`config.mk`:
```
export PLATFORM = asap7
export DESIGN_NAME = shift_divider
export DESIGN_NICKNAME = d
export VERILOG_FILES = /design/src/rtl/mult_div_pkg.sv /design/src/rtl/div_step.sv /design/src/rtl/shift_divider.sv
export SDC_FILE = /design/constraint.sdc
export NUM_CORES = 1
export LEC_CHECK = 0
export ABC_AREA = 0
export BUFFER_PORTS_ARGS = -buffer_cell BUFx2_ASAP7_75t_R
export CELL_PAD_IN_SITES_DETAIL_PLACEMENT = 1
export CELL_PAD_IN_SITES_GLOBAL_PLACEMENT = 2
export CORE_ASPECT_RATIO = 2
export CORE_MARGIN = 1
export CORE_UTILIZATION = 36
export CORNER = BC
export DETAILED_ROUTE_END_ITERATION = 6
export GPL_ROUTABILITY_DRIVEN = 0
export PLACE_DENSITY_LB_ADDON = 0.1
export SYNTH_ARGS = -nofsm -noshare
export SYNTH_HDL_FRONTEND = slang
export SYNTH_SLANG_ARGS = --single-unit
```
`constraint.sdc`:
```
# times in ps, capacitances in fF
create_clock -name clk -period 403 [get_ports clk]
set_clock_uncertainty 5 [all_clocks]
set_input_delay 0 -clock clk [delete_from_list [all_inputs] [get_ports clk]]
set_output_delay 0 -clock clk [all_outputs]
set_load 0.5 [all_outputs]
```
`src/rtl/mult_div_pkg.sv`:
```
// mult_div_pkg: shared FSM state encoding and default operand width for the shift multiplier and divider
// Exports:
//   DEFAULT_WIDTH - default operand width in bits
//   state_e       - IDLE / RUN / FIX / DONE sequencing states
package mult_div_pkg;

    localparam int DEFAULT_WIDTH = 32;

    typedef enum logic [1:0] {
        IDLE = 2'd0,
        RUN  = 2'd1,
        FIX  = 2'd2,
        DONE = 2'd3
    } state_e;

endpackage

```
`src/rtl/div_step.sv`:
```
// div_step: one restoring shift-subtract iteration of the divider
// Ports:
//   rem_i  - partial remainder before the step
//   bit_i  - next dividend bit, shifted into the remainder LSB
//   dvs_i  - divisor magnitude
//   rem_o  - partial remainder after the step (restored when the trial goes negative)
//   q_o    - quotient bit produced by the step
//   diff_o - raw low WIDTH bits of the trial subtraction; with rem_i=0 and bit_i=0
//            this is -dvs_i, which the divider reuses for the sign fix-up
module div_step
    import mult_div_pkg::*;
#(
    parameter int WIDTH = DEFAULT_WIDTH
) (
    input  logic [WIDTH-1:0] rem_i,
    input  logic             bit_i,
    input  logic [WIDTH-1:0] dvs_i,
    output logic [WIDTH-1:0] rem_o,
    output logic             q_o,
    output logic [WIDTH-1:0] diff_o
);

    logic [WIDTH:0] shifted;
    logic [WIDTH:0] trial;

    always_comb begin
        shifted = {rem_i, bit_i};
        trial   = shifted - {1'b0, dvs_i};
        q_o     = ~trial[WIDTH];
        rem_o   = q_o ? trial[WIDTH-1:0] : shifted[WIDTH-1:0];
        diff_o  = trial[WIDTH-1:0];
    end

endmodule

```
`src/rtl/shift_divider.sv`:
```
// shift_divider: sequential signed restoring divider, one quotient bit per clock
// Ports:
//   clk         - clock, rising edge
//   rst_n       - synchronous active-low reset
//   start       - request a division (sampled in IDLE only)
//   input1      - signed dividend
//   input2      - signed divisor
//   busy        - high in RUN and FIX
//   done        - one-cycle pulse when results become valid
//   div_by_zero - flag for the last completed operation
//   quotient    - signed quotient, truncated toward zero
//   remainder   - signed remainder, sign of the dividend
module shift_divider
    import mult_div_pkg::*;
#(
    parameter int WIDTH = DEFAULT_WIDTH
) (
    input  logic             clk,
    input  logic             rst_n,
    input  logic             start,
    input  logic [WIDTH-1:0] input1,
    input  logic [WIDTH-1:0] input2,
    output logic             busy,
    output logic             done,
    output logic             div_by_zero,
    output logic [WIDTH-1:0] quotient,
    output logic [WIDTH-1:0] remainder
);

    localparam int CW = $clog2(WIDTH + 1);

    state_e           state_q, state_d;
    logic [CW-1:0]    cnt_q, cnt_d;
    logic [WIDTH-1:0] dvd_q, dvd_d;
    logic [WIDTH-1:0] dvs_q, dvs_d;
    logic [WIDTH-1:0] rem_q, rem_d;
    logic [WIDTH-1:0] quo_q, quo_d;
    logic [WIDTH-1:0] remd_q, remd_d;
    logic             qneg_q, qneg_d;
    logic             rneg_q, rneg_d;
    logic             busy_q, busy_d;
    logic             done_q, done_d;
    logic             dbz_q, dbz_d;

    logic             fix;
    logic [WIDTH-1:0] st_rem, st_dvs, st_rem_o, st_diff;
    logic             st_bit, st_q;

    // Magnitude capture without an adder: two's complement negation flips
    // every bit above the lowest set bit.
    function automatic logic [WIDTH-1:0] negate(input logic [WIDTH-1:0] x);
        logic [WIDTH-1:0] r;
        logic             seen;
        seen = 1'b0;
        for (int i = 0; i < WIDTH; i++) begin
            r[i] = x[i] ^ seen;
            seen = seen | x[i];
        end
        return r;
    endfunction

    // The step's subtractor is the only adder; in FIX it computes 0 - rem_q.
    assign fix    = state_q == FIX;
    assign st_rem = fix ? '0 : rem_q;
    assign st_bit = fix ? 1'b0 : dvd_q[WIDTH-1];
    assign st_dvs = fix ? rem_q : dvs_q;

    div_step #(.WIDTH(WIDTH)) u_step (
        .rem_i  (st_rem),
        .bit_i  (st_bit),
        .dvs_i  (st_dvs),
        .rem_o  (st_rem_o),
        .q_o    (st_q),
        .diff_o (st_diff)
    );

    always_comb begin
        state_d = state_q;
        cnt_d   = cnt_q;
        dvd_d   = dvd_q;
        dvs_d   = dvs_q;
        rem_d   = rem_q;
        quo_d   = quo_q;
        remd_d  = remd_q;
        qneg_d  = qneg_q;
        rneg_d  = rneg_q;
        dbz_d   = dbz_q;
        case (state_q)
            IDLE: begin
                if (start && input2 == '0) begin
                    state_d = DONE;
                    quo_d   = '1;
                    remd_d  = input1;
                    dbz_d   = 1'b1;
                end else if (start) begin
                    state_d = RUN;
                    cnt_d   = CW'(WIDTH);
                    dvd_d   = input1[WIDTH-1] ? negate(input1) : input1;
                    dvs_d   = input2[WIDTH-1] ? negate(input2) : input2;
                    rem_d   = '0;
                    qneg_d  = input1[WIDTH-1] ^ input2[WIDTH-1];
                    rneg_d  = input1[WIDTH-1];
                end
            end
            RUN: begin
                // The dividend register doubles as the quotient register.
                rem_d   = st_rem_o;
                dvd_d   = {dvd_q[WIDTH-2:0], st_q};
                cnt_d   = cnt_q - CW'(1);
                state_d = cnt_q == CW'(1) ? FIX : RUN;
            end
            FIX: begin
                quo_d   = qneg_q ? negate(dvd_q) : dvd_q;
                remd_d  = rneg_q ? st_diff : rem_q;
                dbz_d   = 1'b0;
                state_d = DONE;
            end
            DONE: state_d = IDLE;
            default: state_d = IDLE;
        endcase
        busy_d = state_d == RUN || state_d == FIX;
        done_d = state_d == DONE;
    end

    always_ff @(posedge clk) begin
        if (!rst_n) begin
            state_q <= IDLE;
            cnt_q   <= '0;
            dvd_q   <= '0;
            dvs_q   <= '0;
            rem_q   <= '0;
            quo_q   <= '0;
            remd_q  <= '0;
            qneg_q  <= 1'b0;
            rneg_q  <= 1'b0;
            busy_q  <= 1'b0;
            done_q  <= 1'b0;
            dbz_q   <= 1'b0;
        end else begin
            state_q <= state_d;
            cnt_q   <= cnt_d;
            dvd_q   <= dvd_d;
            dvs_q   <= dvs_d;
            rem_q   <= rem_d;
            quo_q   <= quo_d;
            remd_q  <= remd_d;
            qneg_q  <= qneg_d;
            rneg_q  <= rneg_d;
            busy_q  <= busy_d;
            done_q  <= done_d;
            dbz_q   <= dbz_d;
        end
    end

    assign busy        = busy_q;
    assign done        = done_q;
    assign div_by_zero = dbz_q;
    assign quotient    = quo_q;
    assign remainder   = remd_q;

endmodule

```
==> results.md, run 1 <==
* Final setup fails at 0
* CP max stage cell: DFFHQNx1
* Cells after Synth at about 1400
* Iteration count of the initial detailed-routing pass at 4
* Simple-Gate Fraction of Synth Area at 19.8%
* Pwr Total at about 0.0022 W
* Top post-synthesis cells by area: DFFHQNx1 (28%), OA21x2 (8.1%), XNOR2x2 (7.5%)
* Total gr overflow at 0
* Outcome: finished, final reports clean
* H-tree depth at 4
* Post-layout minimum cycle time at just under 400 ps
* RSZ-0062 raised after global routing: false
* Post-Syn Area per Cell at around 0.12 um2
* Hold crit path type: primary input to register
* Routed Antenna Nets at 0
* Iteration-0 DRC Markers at slightly above 300
* Leak at roughly 160 nW
* CTS tree: done
* Vias in the first global route at between 10000 and 15000
* WL/cell at roughly 2.5 um
* Final Cell Area at about 220 um2
* Clock sink count at 173
* Core area at ~500 um2
* Largest net degree at the start of global routing at 80
* Via density at roughly 7.2
* Hold wc startpoint: rst_n
* Die width at ~18 um
* Final nets at between 1500 and 2000
* Reg clk slew, reported paths at between 10 and 15 ps
* Reg2reg setup slack at 8 ps
* Pwr dens at approximately 10000 nW/um2
* # rows at about 120
* Library cell with the largest summed area after synthesis: DFFHQNx1
* Final Hold Fails at 0
* FF-to-FF Start: dvd_q[2]$_SDFFE_PN0P_
* Max IR drop VDD at ~5.0 mV
* Hold Path Depth at 3
* Crit-path cells: AND5x2, AND3x2, AND5x2, AND3x2, AND4x1, AND5x1, AND5x1, AND3x1, AND3x1, AO21x1, XOR2x2, OA21x2
* CP peak stage delay at around 42 ps
* Tightest Pin Transition at 175 ps
* Largest family of logic cells by synthesized area: compound AO/OA/AOI/OAI gates
* Post-synthesis compound-gate area fraction at 30.7%
* Share of layout cells above drive strength 1 at 54.5%
* Synth Net Count at 1511
* DRC Markers at 0
* # diodes at 0
* Adder-Cell Fraction of Synth Area at less than 1%
* Die Ht at 33.5 um
* Worst rel slew slack at a little under half
* M3 WL at between 2 and 3 mm
* Fmax at 2530 MHz
* Overall Global Routing Usage at 10.3%
* Post-DP HPWL at ~3.7 mm
* Routed wl M4 at between 200 and 250 um
* Worst skew pair latency at 63 ps
* Total number of vias at between 10000 and 15000
* Routed length on M2 at between 1.5 and 2 mm
* Synth top area share at around 28%
* Yosys cell types at a little over 40
* Cell area after synthesis at around 180 um2
* Buf/Inv on CP at 0
* Ports at around 130
* Number of port buffers at about 130
* Routed WL at just over 5 mm
* Initial cell density of the core at a little over a third
* Area delta synth->final at 22.2%
* Synth Warn # at 1
* Final WS setup at roughly 8 ps
* DP Worst Slack at between 4 and 5 ps
* Max-cap violations at 0
* Post-CTS setup buffers at 0
* Die footprint at between 500 and 600 um2
* WHS Endpoint: dvd_q[17]$_SDFFE_PN0P_
* Worst-case reg-to-reg path depth at 12
* Min Hold Slack at 0.996 ps
* Crit path launch type: register
* CP Capture Type: register
* XOR/XNOR Fraction of Synth Area at between 10% and 20%
* FF/Latch Area at between 50 and 60 um2
* Area of the multi-input gates at between 100 and 150 um2
* Setup_tns at 0 ps
* Maximum net fanout on the critical path at 6
* First-pass GRT wire length at 7.70 mm
* CTS resizes at 0
* CTS max path bufs at 2
* Most used flip-flop cell after synthesis: DFFHQNx1
* Sequential area share after synthesis at around 28%
* Async SR Flop Fraction at 0%
* CTS Hold Bufs at 234
* Worst Path Required at between 400 and 500 ps
* Filler Cell Count at approximately 3300
* Fin crit share at between 90% and 100%
* Dpl cell area at between 150 and 200 um2
* RR Endpoint: quotient[30]$_SDFFE_PN0P_
* WP data arrival at 441 ps
* Crit path kind: register to register
* Top delay family on crit path: simple AND/OR/NAND/NOR gates
* CTS root buffer: BUFx8
* Final Max Tran Viols at 0
* #FFs+latches synth at 173
* CTS Buf Count at 17
[power breakdown]
part           leakage (nW)  total [W]  internal, W  switching (W)
sequential             28.3   0.000750     0.000698      0.0000515
combinational           121   0.000592     0.000331       0.000260
clock                  7.87   0.000839     0.000531       0.000308
[worst min-delay path, delay by kind of cell]
family / cells / cell delay, ps
AOI/OAI and AO/OA: 1 / 26
buffers and inverters: 2 / 50
[sequential cells by signal, indices dropped and copies added, names as in the netlist]
| signal | flops |
|---|---|
| cnt_q | 6 |
| rem_q | 32 |
| busy | 1 |
| state_q | 2 |
| quotient | 32 |
| qneg_q | 1 |
| dvd_q | 32 |
| dvs_q | 32 |
| remainder | 32 |
| div_by_zero | 1 |
| done | 1 |
| rneg_q | 1 |
[synth_stat cells (all sizes together) (6+ instances only)]
cell type,count
AND2,84
AND3,86
AND4,12
AO21,105
AO22,20
AO221,28
AO32,47
AOI21,15
BUF,110
DFFHQN,173
INV,119
MAJ,13
NAND2,100
NOR2,32
OA21,142
OA211,96
OA222,6
OAI21,16
OR2,17
OR3,33
OR4,9
OR5,12
XNOR2,84
XOR2,60
[routing by layer]
metal  share of wire [%]  vias to the layer above  track usage [%]
M1                     -                     5818                -
M2                    36                     8238             19.7
M3                    59                      468             25.5
M6                     0                        0                0
M4                   4.2                       61             1.55
M5                   1.7                        0             2.06
M7                     0                        -                0
[worst max path at each step]
stage / startpoint / end / slack [ps] / cells past startpoint
after floorplan: dvd_q[3]$_SDFFE_PN0P_ / quotient[30]$_SDFFE_PN0P_ / 2 / 12
after global placement: input2[3] / dvd_q[24]$_SDFFE_PN0P_ / 8 / 14
after detailed placement: input2[3] / dvd_q[24]$_SDFFE_PN0P_ / 4 / 14
after CTS: dvd_q[2]$_SDFFE_PN0P_ / quotient[30]$_SDFFE_PN0P_ / 8 / 12
after global routing: dvd_q[2]$_SDFFE_PN0P_ / quotient[30]$_SDFFE_PN0P_ / 0.3 / 12
final: dvd_q[2]$_SDFFE_PN0P_ / quotient[30]$_SDFFE_PN0P_ / 8 / 12
[per-stage QoR]
step | utilization, % | std cells
detailed placement | 39.4 | 1762
global placement | 39.4 | 1762
finish | 44.4 | 2027
CTS | 44.4 | 2027
floorplan | - | 1444
global route | 44.4 | 2027
[final cells by class]
| cell class | instances | area share, % |
|---|---|---|
| Tap cell | 232 | 3.09 |
| Sequential cell | 173 | 23.1 |
| Timing Repair Buffer | 430 | 15.0 |
| Inverter | 119 | 2.38 |
| Clock inverter | 8 | 0.347 |
| Clock buffer | 23 | 3.29 |
| Multi-Input combinational cell | 1042 | 52.8 |
[layout by cell type (no fill, tap or decap), drive strengths merged, types with 4 or more instances in the layout]
master	instances
AND4	12
DFFHQN	173
OR2	17
OR3	33
OAI22	4
AOI22	4
AO221	28
AND5	4
XOR2	60
BUF	453
OA222	6
AO32	47
OR4	9
AOI21	15
OA211	96
MAJ	13
NAND2	100
XNOR2	84
OAI21	16
AND3	86
OR5	12
AND2	84
INV	127
NOR2	32
OA21	142
AO22	20
AO21	105
[kinds of logic (layout without fill, tap and decap cells)]
logic type / count (synthesis) / count (layout)
AOI/OAI and AO/OA: 494 / 494
buffers and inverters: 229 / 580
xor gates and xnor gates: 144 / 144
adders and majority gates: 13 / 13
DFF: 173 / 173
and+or+nand+nor: 391 / 391
Power figures use the tool's default switching activity.
==> run 2, diff against run 1 <==
--- a/config.mk
+++ b/config.mk
@@ -16,6 +16,7 @@
 export DETAILED_ROUTE_END_ITERATION = 6
 export GPL_ROUTABILITY_DRIVEN = 0
 export PLACE_DENSITY_LB_ADDON = 0.1
+export SETUP_SLACK_MARGIN = 30.0
 export SYNTH_ARGS = -nofsm -noshare
 export SYNTH_HDL_FRONTEND = slang
 export SYNTH_SLANG_ARGS = --single-unit
==> results.md, run 2 (synthesis results as in run 1) <==
* Outcome: finished, final reports clean
* Final Hold Fails at 0 (unchanged)
* Max IR drop VDD at 5.02 mV (+0.43%)
* Reg clk slew, reported paths at 12 ps (about the same)
* Iteration count of the initial detailed-routing pass at 4 (unchanged)
* Min Hold Slack at 2.97 ps (+1.98 ps)
* WP data arrival at 427 ps (-14 ps)
* Pwr dens at 9920 nW/um2 (-0.53%)
* Sequential share of power at 33.7% (-0.7 points)
* Hold Path Depth at 6 (+3)
* CTS max path bufs at 2 (unchanged)
* Ports at 134 (unchanged)
* Maximum net fanout on the critical path at 7 (+1)
* CP Capture Type: register
* Max-cap violations at 0 (unchanged)
* Pwr Total at 0.00222 W (+2.0%)
* Final setup fails at 0 (unchanged)
* Routed length on M2 at 1.83 mm (+1.4%)
* Total number of vias at 14900 (+2.3%)
* Most frequent cells in the layout: BUFx2 (380), DFFHQNx1 (169), OA21x2 (143), INVx1 (116)
* Routed wl M4 at 208 um (-1.4%)
* RSZ-0062 raised after global routing: true
* P_sw at 0.000627 W (+1.1%)
* Routed WL at 5.19 mm (+2.0%)
* Worst Path Required at 456 ps (+7 ps)
* Overall Global Routing Usage at 10.3% (about the same)
* Vias in the first global route at 14400 (+0.36%)
* Internal power component at 0.00160 W (+2.3%)
* Net Sw Frac at 28.2% (-0.24 points)
* M3 WL at 3.07 mm (+3.1%)
* First-pass GRT wire length at 7.73 mm (+0.39%)
* Routed Antenna Nets at 0 (unchanged)
* Commonest non-fill, non-tap cell in the layout: BUFx2
* # rows at 116 (unchanged)
* Share of layout cells above drive strength 1 at 56.6% (+2.1 points)
* Leak at 164 nW (+4.3%)
* Clock power frac at 38.6% (about the same)
* Core area at 492 um2 (unchanged)
* Tightest Pin Transition at 182 ps (+6.32 ps)
* DRC Markers at 0 (unchanged)
* Total gr overflow at 0 (unchanged)
* Initial cell density of the core at 36.4% (unchanged)
* Final core utilization at 45.6% (+1.1 points)
* Crit path launch type: register
* Fin crit share at 92.9% (-5.2 points)
* WL/cell at 2.51 um (+0.26%)
* H-tree depth at 4 (unchanged)
* Worst rel slew slack at 43.2% (-2.0 points)
* Post-DP HPWL at 3.68 mm (-0.39%)
* Hold crit path type: primary input to register
* CTS tree: done
* Die width at 17.8 um (unchanged)
* Die Ht at 33.5 um (unchanged)
* Worst-case reg-to-reg path depth at 15 (+3)
* CTS root buffer: BUFx8
* Combinational Power Share at 27.7% (+0.6 points)
* Final Cell Area at 224 um2 (+2.5%)
* Dpl cell area at 195 um2 (+0.51%)
* Via density at 7.23 (+0.53%)
* Final nets at 1885 (+1.9%)
* CTS Buf Count at 17 (unchanged)
* Fmax at 2670 MHz (+5.6%)
* # placed instances at 1761 (-0.057%)
* Die footprint at 596 um2 (unchanged)
* Post-layout minimum cycle time at 374 ps (-20.8 ps)
* Iteration-0 DRC Markers at 323 (+6.6%)
* Final Max Tran Viols at 0 (unchanged)
* Crit path kind: register to register
* Clock sink count at 173 (unchanged)
* # diodes at 0 (unchanged)
* Area delta synth->final at 25.2%
* Largest net degree at the start of global routing at 80 (unchanged)
* Number of port buffers at 133 (unchanged)
* Final std cells w/o fill at 2063 (+1.8%)
* Worst skew pair latency at 65 ps (+2 ps)
run 2: cell types whose count changed in the layout (fill, tap and decap cells not counted), moves of 3 or more:
cell      delta
AO21x2       +7
BUFx3       +10
BUFx2       +13
AND3x4       +3
INVx2        +3
BUFx6f       +4
BUFx12f      +3
AND3x1       -3
AO22x2       +3
INVx1        -3
DFFHQNx1     -4
DFFHQNx2     +4
AO22x1       -3
AO21x1       -7
run 2: cell type report:
type | count | area, um2
Clock buffer | 25 | 7.51
Inverter | 119 | 5.25
Tap cell | 232 | 6.77
Clock inverter | 7 | 0.875
Multi-Input combinational cell | 1045 | 117
Timing Repair Buffer | 462 | 36.6
Fill cell | 3347 | 268
Sequential cell | 173 | 50.5
run 2: per-layer routing:
metal,GRT usage (%),part of all wire (%)
M5,1.84,1.4
M4,1.72,4.0
M6,0,0
M2,19.3,35
M7,0,0
M3,25.8,59
run 2: final timing paths:
kind | from | to | slack [ps]
hold reg to reg | quotient[22]$_SDFFE_PN0P_ | quotient[22]$_SDFFE_PN0P_ | 38
setup reg to reg | state_q[1]$_SDFF_PN0_ | rem_q[4]$_SDFFE_PN0P_ | 29
setup / recovery | state_q[1]$_SDFF_PN0_ | rem_q[4]$_SDFFE_PN0P_ | 29
hold / removal | input1[15] | dvd_q[15]$_SDFFE_PN0P_ | 3
run 2: per-stage QoR:
| stage | setup WS (ps) | TNS (ps) |
|---|---|---|
| 3_5_place_dp | 2.24 | 0 |
| 6_report | 28.6 | 0 |
| 2_1_floorplan | 30.2 | 0 |
| 3_3_place_gp | -0.198 | -0.198 |
| 5_1_grt | 23.0 | 0 |
| 4_1_cts | 31.3 | 0 |
run 2: timing repair:
item | 4_1_cts | 5_1_grt
hold buffers | 244 | 0
setup endpoints to repair | 34 | 40
hold endpoints to repair | 105 | 0
pin swaps | 4 | 20
gates resized for setup | 12 | 20
cloned | 3 | 4
setup buffers | 8 | 11
run 2: worst max-delay path: stages (launching register included):
cell and delay [ps]:
DFFHQNx1 44, INVx2 17, BUFx3 17, BUFx4f 15, AO21x1 18, AOI22x1 9, AO22x2 22, AO32x1 27
AO21x2 25, AO22x2 22, AO22x2 22, AO221x2 32, OA21x2 26, BUFx6f 20, AO32x1 22, OA21x2 17
run 2: power groups by stage:
stage | sequential [W] | clock [W] | combinational [W]
floorplan | 0.000754 | 0 | 0.000467
global placement | 0.000768 | 0 | 0.000543
detailed placement | 0.000768 | 0 | 0.000545
CTS | 0.000749 | 0.000873 | 0.000607
global route | 0.000751 | 0.000890 | 0.000641
finish | 0.000748 | 0.000859 | 0.000616
==> run 3, diff against run 2 <==
--- a/config.mk
+++ b/config.mk
@@ -15,7 +15,7 @@
 export CORNER = BC
 export DETAILED_ROUTE_END_ITERATION = 6
 export GPL_ROUTABILITY_DRIVEN = 0
-export PLACE_DENSITY_LB_ADDON = 0.1
+export PLACE_DENSITY = 0.88
 export SETUP_SLACK_MARGIN = 30.0
 export SYNTH_ARGS = -nofsm -noshare
 export SYNTH_HDL_FRONTEND = slang
==> results.md, run 3 (synthesis results as in run 1) <==
* Total number of vias at 15000 (+0.41%)
* Iteration-0 DRC Markers at 300 (-7.1%)
* # diodes at 0 (unchanged)
* Total gr overflow at 0 (unchanged)
* Worst Path Required at 448 ps (-8 ps)
* Fin crit share at 91.7% (-1.2 points)
* Final nets at 1869 (-0.85%)
* Die Ht at 33.5 um (unchanged)
* Number of port buffers at 133 (unchanged)
* CTS tree: done
* Worst-case reg-to-reg path depth at 14 (-1)
* Max-cap violations at 0 (unchanged)
* Pwr dens at 9950 nW/um2 (+0.36%)
* Final WS setup at 33.5 ps (+4.94 ps)
* Ports at 134 (unchanged)
* Final Hold Fails at 0 (unchanged)
* Worst rel slew slack at 50.4% (+7.2 points)
* Reg clk slew, reported paths at 13 ps (about the same)
* Area delta synth->final at 23.8%
* Maximum net fanout on the critical path at 28 (+21)
* Commonest non-fill, non-tap cell in the layout: BUFx2
* Hold wc startpoint: input1[17]
* Post-DP HPWL at 3.58 mm (-2.9%)
* DRC Markers at 0 (unchanged)
* Routed length on M2 at 1.66 mm (-9.6%)
* Dpl cell area at 193 um2 (-0.66%)
* CTS Buf Count at 17 (unchanged)
* # rows at 116 (unchanged)
* WL/cell at 2.44 um (-2.9%)
* CP Capture Type: register
* Vias in the first global route at 14400 (+0.17%)
* Crit path kind: register to register
* FF/Latch Area at 50.5 um2 (about the same)
* Hold Path Depth at 5 (-1)
* Crit path launch type: register
* Leak at 160 nW (-2.2%)
* RR Endpoint: rem_q[12]$_SDFFE_PN0P_
* First-pass GRT wire length at 7.61 mm (-1.6%)
* Share of layout cells above drive strength 1 at 55.9% (-0.77 points)
* WP data arrival at 415 ps (-13 ps)
* Crit-path cells: INVx2, NAND2x2, BUFx6f, BUFx6f, AO21x1, AO21x1, MAJx2, AND4x1, OR2x2, AO221x2, OAI21x1, BUFx6f, AND3x1, OA31x2
* Die footprint at 596 um2 (unchanged)
* Hold crit path type: primary input to register
* Min Hold Slack at 2.85 ps (-0.124 ps)
* Routed WL at 5.00 mm (-3.7%)
* CP max stage cell: DFFHQNx1
* Area of the multi-input gates at 116 um2 (-0.42%)
* Top delay family on crit path: compound AO/OA/AOI/OAI gates
* Filler Cell Count at 3239 (-3.2%)
* RSZ-0062 raised after global routing: true
* Clock sink count at 173 (unchanged)
* Via density at 7.32 (+1.2%)
* M3 WL at 2.89 mm (-5.8%)
* CTS max path bufs at 2 (unchanged)
* Most frequent cells in the layout: BUFx2 (382), DFFHQNx1 (171), OA21x2 (142), INVx1 (117), AO21x1 (103)
* Initial cell density of the core at 36.4% (unchanged)
* Setup_tns at 0 ps (unchanged)
* Core area at 492 um2 (unchanged)
* Reg2reg setup slack at 34 ps (+5 ps)
* Buf/Inv on CP at 4 (unchanged)
* Final Cell Area at 222 um2 (-1.1%)
* DP Worst Slack at 4.31 ps (+2.07 ps)
* Max IR drop VDD at 4.93 mV (-1.9%)
* Worst path most repeated cell: BUFx6f
* CP peak stage delay at 47 ps (+3 ps)
* Post-layout minimum cycle time at 369 ps (-4.94 ps)
* FF-to-FF Start: state_q[1]$_SDFF_PN0_
* Outcome: finished, final reports clean
* Overall Global Routing Usage at 9.99% (-0.28 points)
* H-tree depth at 4 (unchanged)
* WHS Endpoint: dvd_q[17]$_SDFFE_PN0P_
* Routed wl M4 at 331 um (+59%)
* Die width at 17.8 um (unchanged)
* Tightest Pin Transition at 159 ps (-23.1 ps)
* Largest net degree at the start of global routing at 72 (-10%)
* Routed Antenna Nets at 0 (unchanged)
* Final setup fails at 0 (unchanged)
* Pwr Total at 0.00221 W (-0.77%)
* Worst skew pair latency at 64 ps (about the same)
* Fmax at 2710 MHz (+1.3%)
* Iteration count of the initial detailed-routing pass at 4 (unchanged)
* CTS root buffer: BUFx8
* Final Max Tran Viols at 0 (unchanged)
-- run 3: cell types whose count changed in the layout (fill, tap and decap cells not counted), moves of 3 or more --
cell / change
BUFx12f: -3
BUFx3: -11
AO21x1: +5
AO21x2: -5
-- run 3: layout make-up --
cell class                      count  share of cell area (%)
Timing Repair Buffer              449                    15.6
Multi-Input combinational cell   1042                    52.4
Sequential cell                   173                    22.8
Clock inverter                      6                   0.388
Inverter                          119                    2.36
Clock buffer                       26                    3.39
Tap cell                          232                    3.05
-- run 3: power breakdown --
| group | internal (W) | switching, W | total (W) |
|---|---|---|---|
| logic | 0.000338 | 0.000268 | 0.000606 |
| clock network | 0.000545 | 0.000309 | 0.000854 |
| registers | 0.000698 | 0.0000479 | 0.000746 |
| total | 0.00158 | 0.000624 | 0.00221 |
-- run 3: how the worst max path moves through the flow --
stage,cells after the start,slack (ps),endpoint,from
floorplan,15,30,rem_q[23]$_SDFFE_PN0P_,state_q[0]$_SDFF_PN0_
global placement,14,7,rem_q[21]$_SDFFE_PN0P_,state_q[1]$_SDFF_PN0_
detailed placement,14,4,rem_q[21]$_SDFFE_PN0P_,state_q[1]$_SDFF_PN0_
CTS,13,30,rem_q[21]$_SDFFE_PN0P_,state_q[0]$_SDFF_PN0_
global route,14,26,rem_q[21]$_SDFFE_PN0P_,state_q[1]$_SDFF_PN0_
finish,14,34,rem_q[12]$_SDFFE_PN0P_,state_q[1]$_SDFF_PN0_
-- run 3: through the flow --
stage	utilization, %	instances
global route	45.0	2047
floorplan	-	1444
global placement	39.3	1751
CTS	45.0	2044
finish	45.0	2047
detailed placement	39.3	1751
-- run 3: per-layer routing --
metal  global-route usage, %  vias up  share of wire (%)
M6                         0        0                  0
M1                         -     5857                  -
M5                      2.27        0                2.3
M2                      18.9     8398                 33
M3                      24.6      639                 58
M4                      1.84       90                6.6
M7                         0        -                  0
-- run 3: worst reg2reg max path: cells and delay by family (launching register included) --
kind / cells / stage delay (ps)
AO/OA/AOI/OAI: 5 / 119
AND/OR/NAND/NOR: 4 / 69
buffers and inverters: 4 / 97
adder cells (fa/ha/maj): 1 / 21
flip-flops: 1 / 47
-- run 3: repair_timing --
item                                    CTS  global route
gates resized for setup                  12             5
pin swaps                                 7             7
hold buffers                            248             0
endpoints found under the setup margin   36            35
setup buffers                            13             3
gates cloned                              0             0
endpoints found under the hold margin   119             0
